**src/rtl/fetch_pkg.sv**
```systemverilog
`default_nettype none
// ============================================================================
// fetch_pkg
// Shared types and constants for the instruction-fetch stage.
// Revision: 1.0
// ============================================================================
package fetch_pkg;

    typedef enum logic [1:0] {
        IDLE  = 2'd0,
        FETCH = 2'd1,
        HOLD  = 2'd2,
        DRAIN = 2'd3
    } fetch_state_t;

    localparam int INSTR_BYTES = 4;
    // Opcode slice, shared with the control decoder.
    localparam int OPC_HI      = 31;
    localparam int OPC_LO      = 21;

endpackage
`default_nettype wire

```
**src/rtl/fetch_if.sv**
```systemverilog
`default_nettype none
// ============================================================================
// fetch_if
// Instruction-memory, hazard/redirect and IF/ID signals of the fetch stage.
// Revision: 1.0
// ============================================================================
interface fetch_if #(
    parameter int PC_W    = 64,
    parameter int INSTR_W = 32
);
    import fetch_pkg::*;

    logic                     IMemReq;
    logic [PC_W-1:0]          IMemAddr;
    logic                     IMemAck;
    logic [INSTR_W-1:0]       IMemData;
    logic                     Stall;
    logic                     Redirect;
    logic [PC_W-1:0]          RedirectPC;
    logic                     IFID_Valid;
    logic [PC_W-1:0]          IFID_PC;
    logic [INSTR_W-1:0]       IFID_Instr;
    logic [OPC_HI-OPC_LO:0]   IFID_OPCode;

    modport master (
        output IMemReq, IMemAddr, IFID_Valid, IFID_PC, IFID_Instr, IFID_OPCode,
        input  IMemAck, IMemData, Stall, Redirect, RedirectPC
    );

    modport slave (
        input  IMemReq, IMemAddr, IFID_Valid, IFID_PC, IFID_Instr, IFID_OPCode,
        output IMemAck, IMemData, Stall, Redirect, RedirectPC
    );

endinterface
`default_nettype wire

```
**src/rtl/fetch_skid_buffer.sv**
```systemverilog
`default_nettype none
// ============================================================================
// fetch_skid_buffer
// One-entry {PC, Instr} holding register used while IF/ID is stalled.
// Revision: 1.0
// ============================================================================
module fetch_skid_buffer #(
    parameter int PC_W    = 64,
    parameter int INSTR_W = 32
) (
    input  wire logic               Clk,
    input  wire logic               ResetN,
    input  wire logic               i_load,
    input  wire logic               i_unload,
    input  wire logic               i_flush,
    input  wire logic [PC_W-1:0]    i_pc,
    input  wire logic [INSTR_W-1:0] i_instr,
    output logic                    o_full,
    output logic [PC_W-1:0]         o_pc,
    output logic [INSTR_W-1:0]      o_instr
);

    logic               r_full;
    logic [PC_W-1:0]    r_pc;
    logic [INSTR_W-1:0] r_instr;

    always_ff @(posedge Clk or negedge ResetN) begin
        if (!ResetN) begin
            r_full  <= 1'b0;
            r_pc    <= '0;
            r_instr <= '0;
        end else if (i_flush) begin
            r_full  <= 1'b0;
        end else if (i_load) begin
            r_full  <= 1'b1;
            r_pc    <= i_pc;
            r_instr <= i_instr;
        end else if (i_unload) begin
            r_full  <= 1'b0;
        end
    end

    assign o_full  = r_full;
    assign o_pc    = r_pc;
    assign o_instr = r_instr;

endmodule
`default_nettype wire

```
**src/rtl/fetch_stage.sv**
```systemverilog
`default_nettype none
// ============================================================================
// fetch_stage
// PC, instruction-memory request FSM and IF/ID pipeline register.
// Revision: 1.0
// ============================================================================
module fetch_stage
    import fetch_pkg::*;
#(
    parameter int              PC_W     = 64,
    parameter int              INSTR_W  = 32,
    parameter logic [PC_W-1:0] RESET_PC = '0
) (
    input  wire logic Clk,
    input  wire logic ResetN,
    fetch_if.master   bus
);

    fetch_state_t        r_state, w_state_nxt;
    logic [PC_W-1:0]     r_pc, w_pc_nxt, r_drain_addr;
    logic                r_ifid_valid;
    logic [PC_W-1:0]     r_ifid_pc;
    logic [INSTR_W-1:0]  r_ifid_instr;
    logic [OPC_HI-OPC_LO:0] r_ifid_opc;

    logic w_req, w_can_accept;
    logic w_ifid_fetch, w_ifid_skid, w_ifid_bubble, w_ifid_flush;
    logic w_skid_load, w_skid_unload, w_skid_flush, w_drain_capture;
    logic w_skid_full;
    logic [PC_W-1:0]    w_skid_pc;
    logic [INSTR_W-1:0] w_skid_instr;
    logic w_unused_ok;

    assign w_req        = (r_state == FETCH) || (r_state == DRAIN);
    assign w_can_accept = !bus.Stall || !r_ifid_valid;
    assign w_unused_ok  = &{1'b0, bus.RedirectPC[1:0], w_skid_full};

    always_ff @(posedge Clk or negedge ResetN) begin
        if (!ResetN) begin
            r_state <= IDLE;
        end else begin
            r_state <= w_state_nxt;
        end
    end

    always_comb begin
        w_state_nxt     = r_state;
        w_pc_nxt        = r_pc;
        w_ifid_fetch    = 1'b0;
        w_ifid_skid     = 1'b0;
        w_ifid_bubble   = 1'b0;
        w_ifid_flush    = 1'b0;
        w_skid_load     = 1'b0;
        w_skid_unload   = 1'b0;
        w_skid_flush    = 1'b0;
        w_drain_capture = 1'b0;
        if (bus.Redirect) begin
            w_ifid_flush = 1'b1;
            w_skid_flush = 1'b1;
            w_pc_nxt     = {bus.RedirectPC[PC_W-1:2], 2'b00};
            // An unanswered request must still be consumed before refetching.
            if (w_req && !bus.IMemAck) begin
                w_state_nxt     = DRAIN;
                w_drain_capture = (r_state != DRAIN);
            end else begin
                w_state_nxt = FETCH;
            end
        end else begin
            w_ifid_bubble = !bus.Stall;
            case (r_state)
                IDLE: w_state_nxt = FETCH;
                FETCH: begin
                    if (bus.IMemAck) begin
                        w_pc_nxt = r_pc + PC_W'(INSTR_BYTES);
                        if (w_can_accept) begin
                            w_ifid_fetch = 1'b1;
                        end else begin
                            w_skid_load = 1'b1;
                            w_state_nxt = HOLD;
                        end
                    end
                end
                HOLD: begin
                    if (!bus.Stall) begin
                        w_ifid_skid   = 1'b1;
                        w_skid_unload = 1'b1;
                        w_state_nxt   = FETCH;
                    end
                end
                DRAIN: begin
                    if (bus.IMemAck) begin
                        w_state_nxt = FETCH;
                    end
                end
                default: w_state_nxt = IDLE;
            endcase
        end
    end

    always_ff @(posedge Clk or negedge ResetN) begin
        if (!ResetN) begin
            r_pc         <= RESET_PC;
            r_drain_addr <= RESET_PC;
            r_ifid_valid <= 1'b0;
            r_ifid_pc    <= '0;
            r_ifid_instr <= '0;
            r_ifid_opc   <= '0;
        end else begin
            r_pc <= w_pc_nxt;
            if (w_drain_capture) begin
                r_drain_addr <= r_pc;
            end
            if (w_ifid_flush) begin
                r_ifid_valid <= 1'b0;
            end else if (w_ifid_fetch) begin
                r_ifid_valid <= 1'b1;
                r_ifid_pc    <= r_pc;
                r_ifid_instr <= bus.IMemData;
                r_ifid_opc   <= bus.IMemData[OPC_HI:OPC_LO];
            end else if (w_ifid_skid) begin
                r_ifid_valid <= 1'b1;
                r_ifid_pc    <= w_skid_pc;
                r_ifid_instr <= w_skid_instr;
                r_ifid_opc   <= w_skid_instr[OPC_HI:OPC_LO];
            end else if (w_ifid_bubble) begin
                r_ifid_valid <= 1'b0;
            end
        end
    end

    fetch_skid_buffer #(
        .PC_W    (PC_W),
        .INSTR_W (INSTR_W)
    ) u_skid (
        .Clk      (Clk),
        .ResetN   (ResetN),
        .i_load   (w_skid_load),
        .i_unload (w_skid_unload),
        .i_flush  (w_skid_flush),
        .i_pc     (r_pc),
        .i_instr  (bus.IMemData),
        .o_full   (w_skid_full),
        .o_pc     (w_skid_pc),
        .o_instr  (w_skid_instr)
    );

    assign bus.IMemReq     = w_req;
    assign bus.IMemAddr    = (r_state == DRAIN) ? r_drain_addr : r_pc;
    assign bus.IFID_Valid  = r_ifid_valid;
    assign bus.IFID_PC     = r_ifid_pc;
    assign bus.IFID_Instr  = r_ifid_instr;
    assign bus.IFID_OPCode = r_ifid_opc;

endmodule
`default_nettype wire

```
**src/flat_wrapper.sv**
```systemverilog
// flat-port wrapper written by rule: the top's interface ports become plain ports
module fetch_stage_flat import fetch_pkg::*;
#(
    parameter int              PC_W     = 64,
    parameter int              INSTR_W  = 32,
    parameter logic [PC_W-1:0] RESET_PC = '0
)
  (Clk, ResetN, bus_IMemReq, bus_IMemAddr, bus_IFID_Valid, bus_IFID_PC, bus_IFID_Instr, bus_IFID_OPCode, bus_IMemAck, bus_IMemData, bus_Stall, bus_Redirect, bus_RedirectPC);
  fetch_if #(.PC_W(PC_W), .INSTR_W(INSTR_W)) bus_i ();
  input  wire logic Clk;
  input  wire logic ResetN;
  output wire logic [$bits(bus_i.IMemReq)-1:0] bus_IMemReq;
  output wire logic [$bits(bus_i.IMemAddr)-1:0] bus_IMemAddr;
  output wire logic [$bits(bus_i.IFID_Valid)-1:0] bus_IFID_Valid;
  output wire logic [$bits(bus_i.IFID_PC)-1:0] bus_IFID_PC;
  output wire logic [$bits(bus_i.IFID_Instr)-1:0] bus_IFID_Instr;
  output wire logic [$bits(bus_i.IFID_OPCode)-1:0] bus_IFID_OPCode;
  input wire logic [$bits(bus_i.IMemAck)-1:0] bus_IMemAck;
  input wire logic [$bits(bus_i.IMemData)-1:0] bus_IMemData;
  input wire logic [$bits(bus_i.Stall)-1:0] bus_Stall;
  input wire logic [$bits(bus_i.Redirect)-1:0] bus_Redirect;
  input wire logic [$bits(bus_i.RedirectPC)-1:0] bus_RedirectPC;
  assign bus_IMemReq = bus_i.IMemReq;
  assign bus_IMemAddr = bus_i.IMemAddr;
  assign bus_IFID_Valid = bus_i.IFID_Valid;
  assign bus_IFID_PC = bus_i.IFID_PC;
  assign bus_IFID_Instr = bus_i.IFID_Instr;
  assign bus_IFID_OPCode = bus_i.IFID_OPCode;
  assign bus_i.IMemAck = bus_IMemAck;
  assign bus_i.IMemData = bus_IMemData;
  assign bus_i.Stall = bus_Stall;
  assign bus_i.Redirect = bus_Redirect;
  assign bus_i.RedirectPC = bus_RedirectPC;
  fetch_stage #(.PC_W(PC_W), .INSTR_W(INSTR_W), .RESET_PC(RESET_PC)) u_core (.Clk(Clk), .ResetN(ResetN), .bus(bus_i));
endmodule
```
**config.mk**
```make
export PLATFORM = asap7
export DESIGN_NAME = fetch_stage_flat
export DESIGN_NICKNAME = d
export VERILOG_FILES = /design/src/rtl/fetch_pkg.sv /design/src/rtl/fetch_if.sv /design/src/rtl/fetch_skid_buffer.sv /design/src/rtl/fetch_stage.sv /design/src/flat_wrapper.sv
export SDC_FILE = /design/constraint.sdc
export NUM_CORES = 1
export LEC_CHECK = 0
export ABC_AREA = 1
export BUFFER_PORTS_ARGS = -buffer_cell BUFx2_ASAP7_75t_R
export CAP_MARGIN = 10
export CORE_ASPECT_RATIO = 1.25
export CORE_MARGIN = 1
export CORE_UTILIZATION = 45
export CORNER = TC
export CTS_CLUSTER_DIAMETER = 8
export CTS_CLUSTER_SIZE = 24
export DETAILED_ROUTE_END_ITERATION = 7
export GPL_TIMING_DRIVEN = 0
export PLACE_DENSITY = 0.67
export SETUP_SLACK_MARGIN = 5.0
export SLEW_MARGIN = 20
export SYNTH_ARGS = -nofsm -noshare
export SYNTH_HDL_FRONTEND = slang
export SYNTH_SLANG_ARGS = --single-unit
```
**constraint.sdc**
```tcl
# times in ps, capacitances in fF
create_clock -name Clk -period 345 [get_ports Clk]
set_input_delay 69 -clock Clk [delete_from_list [all_inputs] [get_ports Clk]]
set_output_delay 69 -clock Clk [all_outputs]
set_load 0.5 [all_outputs]
```
# Word-level counts from Yosys, hierarchy flattened
# Cells that the tools add are included.
totals:
  elab_cells: 70
  in_bits: 101
  out_inout_bits: 173
  reg_bits: 334
op_classes:
  eq_ne: 8
  addsub: 1
  reduce_logical: 15
  mux: 36
  bitwise_logic: 1
op_table:
  columns: ["operator", "n"]
  rows:
  - ["2-to-1 mux 64 bit", 6]
  - ["adder 64 x 3 -> 64 bit (second input constant)", 1]
  - ["2-to-1 mux 32 bit", 2]
  - ["2-to-1 mux 11 bit", 2]
  - ["2-to-1 mux 1 bit", 19]
  - ["2-to-1 mux 2 bit", 6]
  - ["inequality test 3 bit (second input constant)", 4]
  - ["one-hot mux 2 bit (4 select lines)", 1]
  - ["AND reduction 2 bit", 3]
  - ["nonzero test 2 bit", 3]
  - ["== test 2 bit (second input constant)", 2]
  - ["AND reduction 4 bit", 1]
  - ["nonzero test 4 bit", 1]
  - ["logical NOT 1 bit", 3]
  - ["== test 2 x 1 -> 1 bit (second input constant)", 1]
  - ["logical NOT 2 bit", 1]
  - ["logical OR 1 bit", 2]
  - ["inequality test 2 bit (second input constant)", 1]
  - ["logical AND 1 bit", 1]
  - ["inverter 1 bit", 1]

# Longest topological paths before layout
# Gate-level depths: netlist (run 1).
logic_depth:
  depth_word: 8
  mapped_depth: 10
  ltp_nobuf: 10

# Hierarchy
# A second synthesis (run 1) with hierarchy kept.
hier_totals:
  cells_unflattened: 2145
  hier_area_um2: 292.971
by_module_without_submodules:
  columns: ["mod", "cells_each", "area_each_um2", "n_inst", "seq_area_each_um2"]
  rows:
  - ["fetch_stage", 1616, 211.818, 1, 84.535]
  - ["fetch_skid_buffer", 529, 81.152, 1, 36.771]

# Least setup slack after synthesis (run 1)
# Ideal clock, no wire load.
synth_path:
  path_type: "reg-to-reg"
  start: "reg u_core.r_pc[2]"
  end: "reg u_core.r_pc[39]"
  path_slack_ps: 47.4
  path_stages_with_launch: 9
  setup_time_ps: 28.3
  arrival_time_ps: 269.2
  required_time_ps: 316.7
  cell_sequence: "DFFASRHQNx1 > NOR2x2 > NAND2x1 > NOR2x1 > NAND2x1 > NOR2x1 > NAND2x1 > XOR2x2 > OAI21x1"
synth_via:
  elab_chain_len: 4
synth_lines:
  columns: ["item", "line_no", "text"]
  rows:
  - ["start: declaration", "fetch_stage.sv:20", "logic [PC_W-1:0] r_pc, w_pc_nxt, r_drain_addr;"]
  - ["start signal: assignment", "fetch_stage.sv:109", "r_pc <= w_pc_nxt;"]
  - ["adder 64 x 3 -> 64 bit", "fetch_stage.sv:74", "w_pc_nxt = r_pc + PC_W'(INSTR_BYTES);"]
  - ["2-to-1 mux 64 bit", "fetch_stage.sv:73", "if (bus.IMemAck) begin"]
  - ["2-to-1 mux 64 bit", "fetch_stage.sv:70", "case (r_state)"]
  - ["2-to-1 mux 64 bit", "fetch_stage.sv:57", "if (bus.Redirect) begin"]
# No other way between the ends. The select of a mux whose other input is x is not followed.
# A chain may end at the register's enable or synchronous reset.

# Final worst setup path (run 1)
layout_path:
  start: "reg u_core.r_state[0]"
  end: "out bus_IMemAddr[25]"
layout_via:
  elab_chain_len: 2
layout_lines:
  columns: ["item", "line_no", "text"]
  rows:
  - ["start: declaration", "fetch_stage.sv:19", "fetch_state_t r_state, w_state_nxt;"]
  - ["start signal: assignment", "fetch_stage.sv:42", "r_state <= w_state_nxt;"]
  - ["== test 2 bit", "fetch_stage.sv:148", "assign bus.IMemAddr = (r_state == DRAIN) ? r_drain_addr : r_pc;"]
  - ["2-to-1 mux 64 bit", "fetch_stage.sv:148", null]
  - ["end: declaration", "flat_wrapper.sv:13", "output wire logic [$bits(bus_i.IMemAddr)-1:0] bus_IMemAddr;"]
# No other way between the ends.

==> results of run 1 <==
[area by class of cell]
cell class | count | area [um2]
Clock inverter | 11 | 2.493
Buffer | 135 | 16.01
Fill cell | 2949 | 239.3
Multi-Input combinational cell | 1165 | 117.2
Clock buffer | 25 | 7.319
Timing Repair inverter | 1 | 0.1458
Tap cell | 196 | 5.715
Tie cell | 319 | 13.95
Timing Repair Buffer | 388 | 33.37
Inverter | 215 | 9.535
Sequential cell | 315 | 119.4
[flip-flops by register name, summed over array words and instances (netlist names)]
register                cells
u_core.bus.IFID_Instr      22
u_core.bus.IFID_OPCode     10
u_core.bus.IFID_Valid       1
u_core.r_state              2
u_core.bus.IFID_PC         62
u_core.r_pc                62
u_core.u_skid.o_pc         62
u_core.r_drain_addr        62
u_core.u_skid.o_instr      32
[path summary, 6_finish.rpt]
path | cells past startpoint | slack [ps] | startpoint | to
max | 6 | -29 | u_core.r_state[0] | bus_IMemAddr[25]
min | 3 | 5 | bus_RedirectPC[62] | u_core.r_pc[62]
max reg2reg | 11 | 2 | u_core.r_state[0] | u_core.bus.IFID_PC[14]
min reg2reg | 2 | 69 | u_core.u_skid.o_pc[23] | u_core.bus.IFID_PC[23]
max in group asynchronous | 5 | 164 | ResetN | u_core.r_pc[14]
min in group asynchronous | 3 | 11 | ResetN | u_core.u_skid.o_instr[3]
[cell usage after synthesis (all sizes together)]
library cell	n
BUF	136
OR2	5
AND3	14
AND2	29
DFFASRHQN	315
XOR2	7
OA21	139
AOI21	12
NOR2	305
AO221	3
AO22	38
AOI221	3
NAND2	202
AO32	2
AO21	214
OAI22	1
OA211	16
INV	215
OR3	1
AOI22	82
TIEHI	1
AND4	2
OAI21	84
TIELO	1
NAND3	6
[per-layer routing]
layer | GRT usage | vias to the layer above | part of all wire
M3 | 0.2504 | 1312 | 0.50
M4 | 0.02699 | 157 | 0.12
M1 | - | 7062 | -
M2 | 0.2830 | 10910 | 0.35
M6 | 0 | 2 | 0
M7 | 0.001244 | - | 0.0012
M5 | 0.02214 | 4 | 0.027
[critical path, delay by kind of cell (launching register included)]
kind,cells,cell delay (ps)
buffers and inverters,3,73
flip-flops,1,69
AO/OA/AOI/OAI,1,26
AND/OR/NAND/NOR,2,35
[cell usage in the layout (no fill, tap or decap), types with 2 or more instances in the layout]
cell type and instances:
INVx2 2, AND2x2 29, NOR2x1 296, AOI21x1 12
AO221x1 3, AO22x1 38, BUFx4f 9, NAND3x1 6
INVx6 3, BUFx12f 33, DFFASRHQNx1 315, AO21x1 214
INVx1 211, NOR2x2 9, OA21x2 139, OAI21x1 84
AND3x1 14, AND4x1 2, XOR2x1 3, AOI221x1 3
BUFx2 378, AO32x1 2, XOR2x2 4, NAND2x2 23
BUFx6f 27, OA211x2 16, TIEHIx1 315, BUFx3 68
INVx8 2, BUFx4 3, BUFx24 4, OR2x2 5
BUFx8 5, BUFx16f 20, NAND2x1 179, TIELOx1 4
AOI22x1 82
[power by group through the flow]
stage	clock (mW)	sequential, mW	combinational, mW
6_report	0.939	2.14	2.66
5_1_grt	0.975	2.16	2.79
4_1_cts	0.945	2.13	2.46
3_5_place_dp	0	2.16	2.31
3_3_place_gp	0	2.16	2.28
2_1_floorplan	0	2.11	1.67
[cells by family (layout without fill, tap and decap cells)]
logic type	Yosys count	in the layout	synth area share
buffers and inverters	351	775	0.08225
AOI/OAI and AO/OA	594	594	0.2507
other	2	319	0.0003408
DFF	315	315	0.4652
xor gates and xnor gates	7	7	0.004544
and+or+nand+nor	564	564	0.1970
[repair_timing]
item,CTS,global route
setup endpoints to repair,126,281
pin swaps,1,8
setup buffers,10,23
hold endpoints to repair,98,1
cloned,2,17
resized for setup,64,130
hold buffers,67,1
==> flow_metrics.tcl, run 1 <==
set metrics [dict create \
    hold_class "in -> reg" \
    coreArea_um2 564.4 \
    synth_top_area_cell "DFFASRHQNx1" \
    drv_slew 0 \
    detailedPlace.worstSlack_ps -31.18 \
    die_area_um2 670.5 \
    path_cells "NOR2x2 > BUFx6f > BUFx12f > NAND2x2 > OA21x2 > BUFx3" \
    pwr-share-comb 0.464 \
    path_class "reg -> out" \
    intPower_mw 3.691 \
    violations "negative setup slack" \
    finalCritPeriodShare 1.083 \
    cts.sinks 315 \
    cts_buffers 22 \
    slew_headroom 0.2099 \
    grt_pass1_wl_um 10070 \
    wire_per_inst_um 2.497 \
    utilization 0.5761 \
    drc 0 \
    grt_overflow 0 \
    dp_cells 2616 \
    finalHoldViolations 0 \
    startpoint_type "flop" \
    ys_ff_latch 315 \
    max_stage_delay_ps 69 \
    vias 19440 \
    tns_ps -1504 \
    drive_above_1_share 0.3065 \
    viasPerCell 7.019 \
    route.m4.wl_um 806 \
    syn_area_per_cell_um2 0.1400 \
    maxCapViolations 0 \
    status "complete, but fails checks" \
    yosys_warnings 1 \
    drt-m2-wl_um 2438 \
    p_switching_mw 2.044 \
    h-tree-depth 1 \
    grt_max_degree 82 \
    holdWs_ps 4.579 \
    antenna_left 0 \
    syn_area_um2 256.7 \
    yosysSeqAreaShare 0.4652 \
    slowest_stage "DFFASRHQNx1" \
    synthDistinctLibCells 34 \
    cp.required_ps 276 \
    worstSkewPairLatency_ps 95 \
    vdd_drop_max_mv 8.946 \
    area_delta_synth_final_pct 26.67 \
    detail_route.wirelength_um 6917 \
    die_w_um 23.36 \
    first_pass_iters 4 \
    totalPowerFinal_mw 5.735 \
    yosys.area.top_type_share 0.4652 \
    setup_slack_ps -28.55 \
    max_freq_mhz 2677 \
    grtUsageTotal 0.1194 \
    place.gp.congestion 0.5958 \
    seqPwrFrac 0.373 \
    tightest_slew_ps 252.8 \
    rsz0062_at_grt "yes" \
    antenna_cells 0 \
    clkTransAtPathRegs_ps 17 \
    syn-instance-count 1833 \
    grt_pass1_vias 17710 \
    cts_root_buffer "BUFx8" \
    swShare 0.3564 \
    fin_worst_skew_ps 11.73 \
    ios 274 \
    port_buffers 266 \
    end_kind "output pin" \
    start_util 0.4548 \
    fin_nets 2663 \
    clk_path_buf_depth 3 \
    hpwlAfterDp_um 5224 \
    die_h_um 28.70 \
    rows 98 \
    fin_crit_ps 373.6 \
    cts_tree "built" \
    finalSetupViolCount 62 \
    worst-path-max-fanout 6 \
    cp.arrival_ps 305 \
    fin_cells 2770 \
    routed-wl-m3_um 3474 \
    p_per_area_mw_per_mm2 17640 \
    ys_top_cells_by_area "DFFASRHQNx1, NOR2x1, AO21x1" \
    clockPowerShare 0.164 \
    drt_first_iter_violations 375 \
    final_area_um2 325.1 \
    leakage_nw 235.5 \
    placed_cell_area_um2 297.5 \
]
No activity file was read; power rests on OpenSTA's default activity.
==> run 2, diff against run 1 <==
Settings changed: SKIP_CTS_REPAIR_TIMING set to 1.
Clock period 345 ps to 420 ps, I/O delays scaled along.
==> flow_metrics.tcl, run 2 (synthesis results as in run 1) <==
set metrics [dict create \
    antenna_cells 0 \
    setup_slack_ps 16.05 \
    leakage_nw 205.2 \
    grt_pass1_wl_um 9920 \
    intPower_mw 2.838 \
    maxCapViolations 0 \
    fin_crit_ps 404.0 \
    clockPowerShare 0.173 \
    drc 0 \
    cts_root_buffer "BUFx8" \
    start_util 0.4548 \
    rows 98 \
    cts.sinks 315 \
    p_switching_mw 1.601 \
    slew_headroom 0.2919 \
    die_h_um 28.70 \
    cts_tree "built" \
    coreArea_um2 564.4 \
    rsz0062_at_grt "no" \
    ios 274 \
    detailedPlace.worstSlack_ps 28.82 \
    detail_route.wirelength_um 6671 \
    grt_overflow 0 \
    max_freq_mhz 2476 \
    end_kind "output pin" \
    first_pass_iters 4 \
    h-tree-depth 1 \
    vias 18810 \
    placed_cell_area_um2 297.5 \
    cts_buffers 22 \
    place.gp.congestion 0.5958 \
    viasPerCell 7.082 \
    swShare 0.3607 \
    status "complete, no violations" \
    final_area_um2 307.9 \
    clkTransAtPathRegs_ps 23 \
    pwr-share-comb 0.433 \
    drive_above_1_share 0.2671 \
    finalCritPeriodShare 0.9618 \
    layout_common_cells "BUFx2, DFFASRHQNx1, TIEHIx1" \
    vdd_drop_max_mv 6.265 \
    worstSkewPairLatency_ps 95 \
    clk_path_buf_depth 3 \
    fin_worst_skew_ps 11.83 \
    port_buffers 266 \
    utilization 0.5456 \
    drt_first_iter_violations 411 \
    p_per_area_mw_per_mm2 14420 \
    final_common_cell "BUFx2" \
    area_delta_synth_final_pct 19.97 \
    die_w_um 23.36 \
    startpoint_type "flop" \
    cp.required_ps 336 \
    drv_slew 0 \
    tns_ps 0 \
    die_area_um2 670.5 \
    hold_class "in -> async" \
    wire_per_inst_um 2.512 \
    finalSetupViolCount 0 \
    holdWs_ps 3.744 \
    grtUsageTotal 0.1178 \
    fin_nets 2549 \
    finalHoldViolations 0 \
    cp.arrival_ps 320 \
    tightest_slew_ps 226.6 \
    path_class "reg -> out" \
    antenna_left 0 \
    hpwlAfterDp_um 5224 \
    worst-path-max-fanout 10 \
    seqPwrFrac 0.394 \
    grt_pass1_vias 17260 \
    grt_max_degree 82 \
]
run 2: cell count changes in the layout (fill, tap and decap cells not counted):
cell / delta
INVx6: -1
INVx8: -1
BUFx2: -29
INVx2: +1
NAND2x1: +18
NAND2x2: -18
BUFx4f: -3
BUFx3: -27
BUFx4: -3
BUFx6f: -22
BUFx12f: -29
run 2: power groups by stage:
stage / clock network [mW] / logic [mW] / registers, mW
floorplan: 0 / 1.37 / 1.74
global placement: 0 / 1.88 / 1.78
detailed placement: 0 / 1.90 / 1.77
CTS: 0.776 / 1.91 / 1.75
global route: 0.801 / 2.03 / 1.77
finish: 0.770 / 1.92 / 1.75
run 2: through the flow:
step | total power, mW | std cells
final | 4.439 | 2656
after global routing | 4.598 | 2656
after CTS | 4.439 | 2652
after detailed placement | 3.672 | 2616
after global placement | 3.652 | 2612
after floorplan | 3.109 | 2150
run 2: final timing paths:
path                       depth (start not counted)                   endpoint  slack [ps]                    from
max in group asynchronous                          5            u_core.r_pc[14]         191                  ResetN
max                                                6           bus_IMemAddr[62]          16       u_core.r_state[0]
min                                                2   u_core.bus.IFID_Instr[9]           4                  ResetN
min in group Clk                                   2  u_core.u_skid.o_instr[23]          10        bus_IMemData[23]
max reg2reg                                       10     u_core.bus.IFID_PC[49]          47       u_core.r_state[1]
min reg2reg                                        2     u_core.bus.IFID_PC[23]          69  u_core.u_skid.o_pc[23]
run 2: critical path, cell delays in order, from the launching register on:
cell	delay (ps)
DFFASRHQNx1	68
NOR2x2	30
BUFx3	28
BUFx2	36
NAND2x1	19
OA21x2	24
BUFx2	18
run 2: area by class of cell:
class | count | area, um2
buffer | 133 | 11.59
timing repair buffer | 277 | 21.84
tap | 196 | 5.715
sequential | 315 | 119.4
tie | 319 | 13.95
fill | 3019 | 256.5
multi-input combinational | 1165 | 116.1
inverter | 215 | 9.477
clock buffer | 25 | 7.319
clock inverter | 11 | 2.493
run 2: routing by layer:
layer  wire length (um)  up-vias  GRT usage  share of wire
M6                    0        2          0              0
M5                  184        2    0.02172          0.028
M7                    8        -   0.001244         0.0012
M2                 2410    10590     0.2802           0.36
M3                 3311     1231     0.2464           0.50
M4                  756      153    0.02681           0.11
M1                    -     6834          -              -
==> run 3, diff against run 2 <==
--- a/config.mk
+++ b/config.mk
@@ -13,4 +13,5 @@
 export CORE_UTILIZATION = 45
 export CORNER = TC
+export CTS_BUF_LIST = BUFx8_ASAP7_75t_R
 export CTS_CLUSTER_DIAMETER = 8
 export CTS_CLUSTER_SIZE = 24
==> constraint.sdc (replaced) <==
# times in ps, capacitances in fF
create_clock -name Clk -period 420 [get_ports Clk]
set_input_delay 42 -clock Clk [delete_from_list [all_inputs] [get_ports Clk]]
set_output_delay 42 -clock Clk [all_outputs]
set_load 0.5 [all_outputs]
==> flow_metrics.tcl, run 3 (synthesis results as in run 1) <==
set metrics [dict create \
    cts_tree "built" \
    drv_slew 0 \
    worstSetupStartpoint "u_core.r_state[1]" \
    seqPwrFrac 0.411 \
    path_class "reg -> out" \
    hpwlAfterDp_um 5224 \
    vias 19540 \
    utilization 0.5612 \
    rows 98 \
    leakage_nw 210.2 \
    fin_crit_ps 399.0 \
    holdWs_ps 0.3247 \
    die_w_um 23.36 \
    drive_above_1_share 0.3134 \
    totalPowerFinal_mw 4.244 \
    vdd_drop_max_mv 5.366 \
    p_per_area_mw_per_mm2 13400 \
    grt_max_degree 82 \
    crit_family "buffers and inverters" \
    grtUsageTotal 0.1179 \
    viasPerCell 6.923 \
    die_area_um2 670.5 \
    fin_cells 2822 \
    rsz0062_at_grt "no" \
    startpoint_type "flop" \
    detail_route.wirelength_um 6778 \
    max_stage_delay_ps 82 \
    status "complete, no violations" \
    antenna_cells 0 \
    max_freq_mhz 2506 \
    finalHoldViolations 0 \
    h-tree-depth 1 \
    cp.buffers_inverters 3 \
    cp.arrival_ps 357 \
    antenna_left 0 \
    tns_ps 0 \
    dp_cells 2616 \
    tightest_slew_ps 232.9 \
    clkTransAtPathRegs_ps 25 \
    grt_pass1_vias 17270 \
    grt_pass1_wl_um 9924 \
    detailedPlace.worstSlack_ps 67.47 \
    placed_cell_area_um2 297.5 \
    coreArea_um2 564.4 \
    finalSetupViolCount 0 \
    cts.sinks 315 \
    slowest_stage "DFFASRHQNx1" \
    fin_worst_skew_ps 9.826 \
    start_util 0.4548 \
    worst-path-max-fanout 10 \
    end_kind "output pin" \
    fin_nets 2715 \
    drc 0 \
    cts_buffers 22 \
    clockPowerShare 0.133 \
    p_switching_mw 1.574 \
    final_area_um2 316.7 \
    ios 274 \
    cts_root_buffer "BUFx8" \
    die_h_um 28.70 \
    intPower_mw 2.670 \
    swShare 0.3708 \
    path_cells "NOR2x2 > BUFx3 > BUFx2 > OA21x2 > BUFx2" \
    final_common_cell "BUFx2" \
    first_pass_iters 4 \
    drt_first_iter_violations 446 \
    setup_slack_ps 20.95 \
    layout_common_cells "BUFx2, DFFASRHQNx1, TIEHIx1" \
    port_buffers 266 \
    finalCritPeriodShare 0.9501 \
    rr_startpoint "u_core.r_state[0]" \
    area_delta_synth_final_pct 23.40 \
    clk_path_buf_depth 3 \
    pwr-share-comb 0.456 \
    cp.required_ps 378 \
    worstSkewPairLatency_ps 91 \
    crit_top_cell "BUFx2" \
    grt_overflow 0 \
    fill_cells 3056 \
    place.gp.congestion 0.5958 \
    slew_headroom 0.2721 \
    hold_class "in -> async" \
    maxCapViolations 0 \
    wire_per_inst_um 2.402 \
]
-- run 3: cell types whose count changed in the layout (fill, tap and decap cells not counted), sizes merged --
cell | before | now
BUF | 435 | 600
INV | 222 | 223
-- run 3: area by class of cell --
class | count | area (um2) | area share
sequential | 315 | 119.4 | 0.3770
multi-input combinational | 1165 | 116.1 | 0.3666
timing repair buffer | 440 | 33.65 | 0.1062
inverter | 215 | 9.477 | 0.02992
tie | 319 | 13.95 | 0.04405
buffer | 136 | 11.65 | 0.03678
clock inverter | 12 | 2.552 | 0.008056
clock buffer | 24 | 4.199 | 0.01326
tap | 196 | 5.715 | 0.01804
-- run 3: power by group through the flow --
stage | sequential (mW) | combinational [mW] | clock (mW)
global placement | 1.78 | 1.88 | 0
global route | 1.77 | 2.04 | 0.594
CTS | 1.74 | 1.91 | 0.568
finish | 1.74 | 1.94 | 0.563
detailed placement | 1.77 | 1.90 | 0
floorplan | 1.74 | 1.37 | 0
-- run 3: worst paths after layout --
check,to,slack [ps],depth (start not counted)
max in group asynchronous,u_core.r_pc[12],240,6
max reg2reg,u_core.bus.IFID_PC[12],50,9
min in group Clk,u_core.r_pc[58],2,5
min reg2reg,u_core.bus.IFID_Instr[9],69,2
min,u_core.u_skid.o_instr[3],0.3,4
max,bus_IMemAddr[11],21,5
-- run 3: per-layer routing --
layer | vias to the layer above | routed length [um] | share of wire | GRT usage
M5 | 2 | 188 | 0.028 | 0.02237
M3 | 1228 | 3391 | 0.50 | 0.2460
M7 | - | 8 | 0.0012 | 0.001244
M1 | 7167 | - | - | -
M2 | 10980 | 2479 | 0.37 | 0.2801
M4 | 157 | 710 | 0.10 | 0.02710
M6 | 2 | 0 | 0 | 0
-- run 3: worst reg2reg max path, stage by stage, from the launching register on --
cell	delay, ps
DFFASRHQNx1	74
BUFx3	32
NOR2x2	19
NAND2x2	17
NOR2x2	22
OA21x2	40
NOR2x2	36
INVx3	44
BUFx4f	44
OA21x2	25
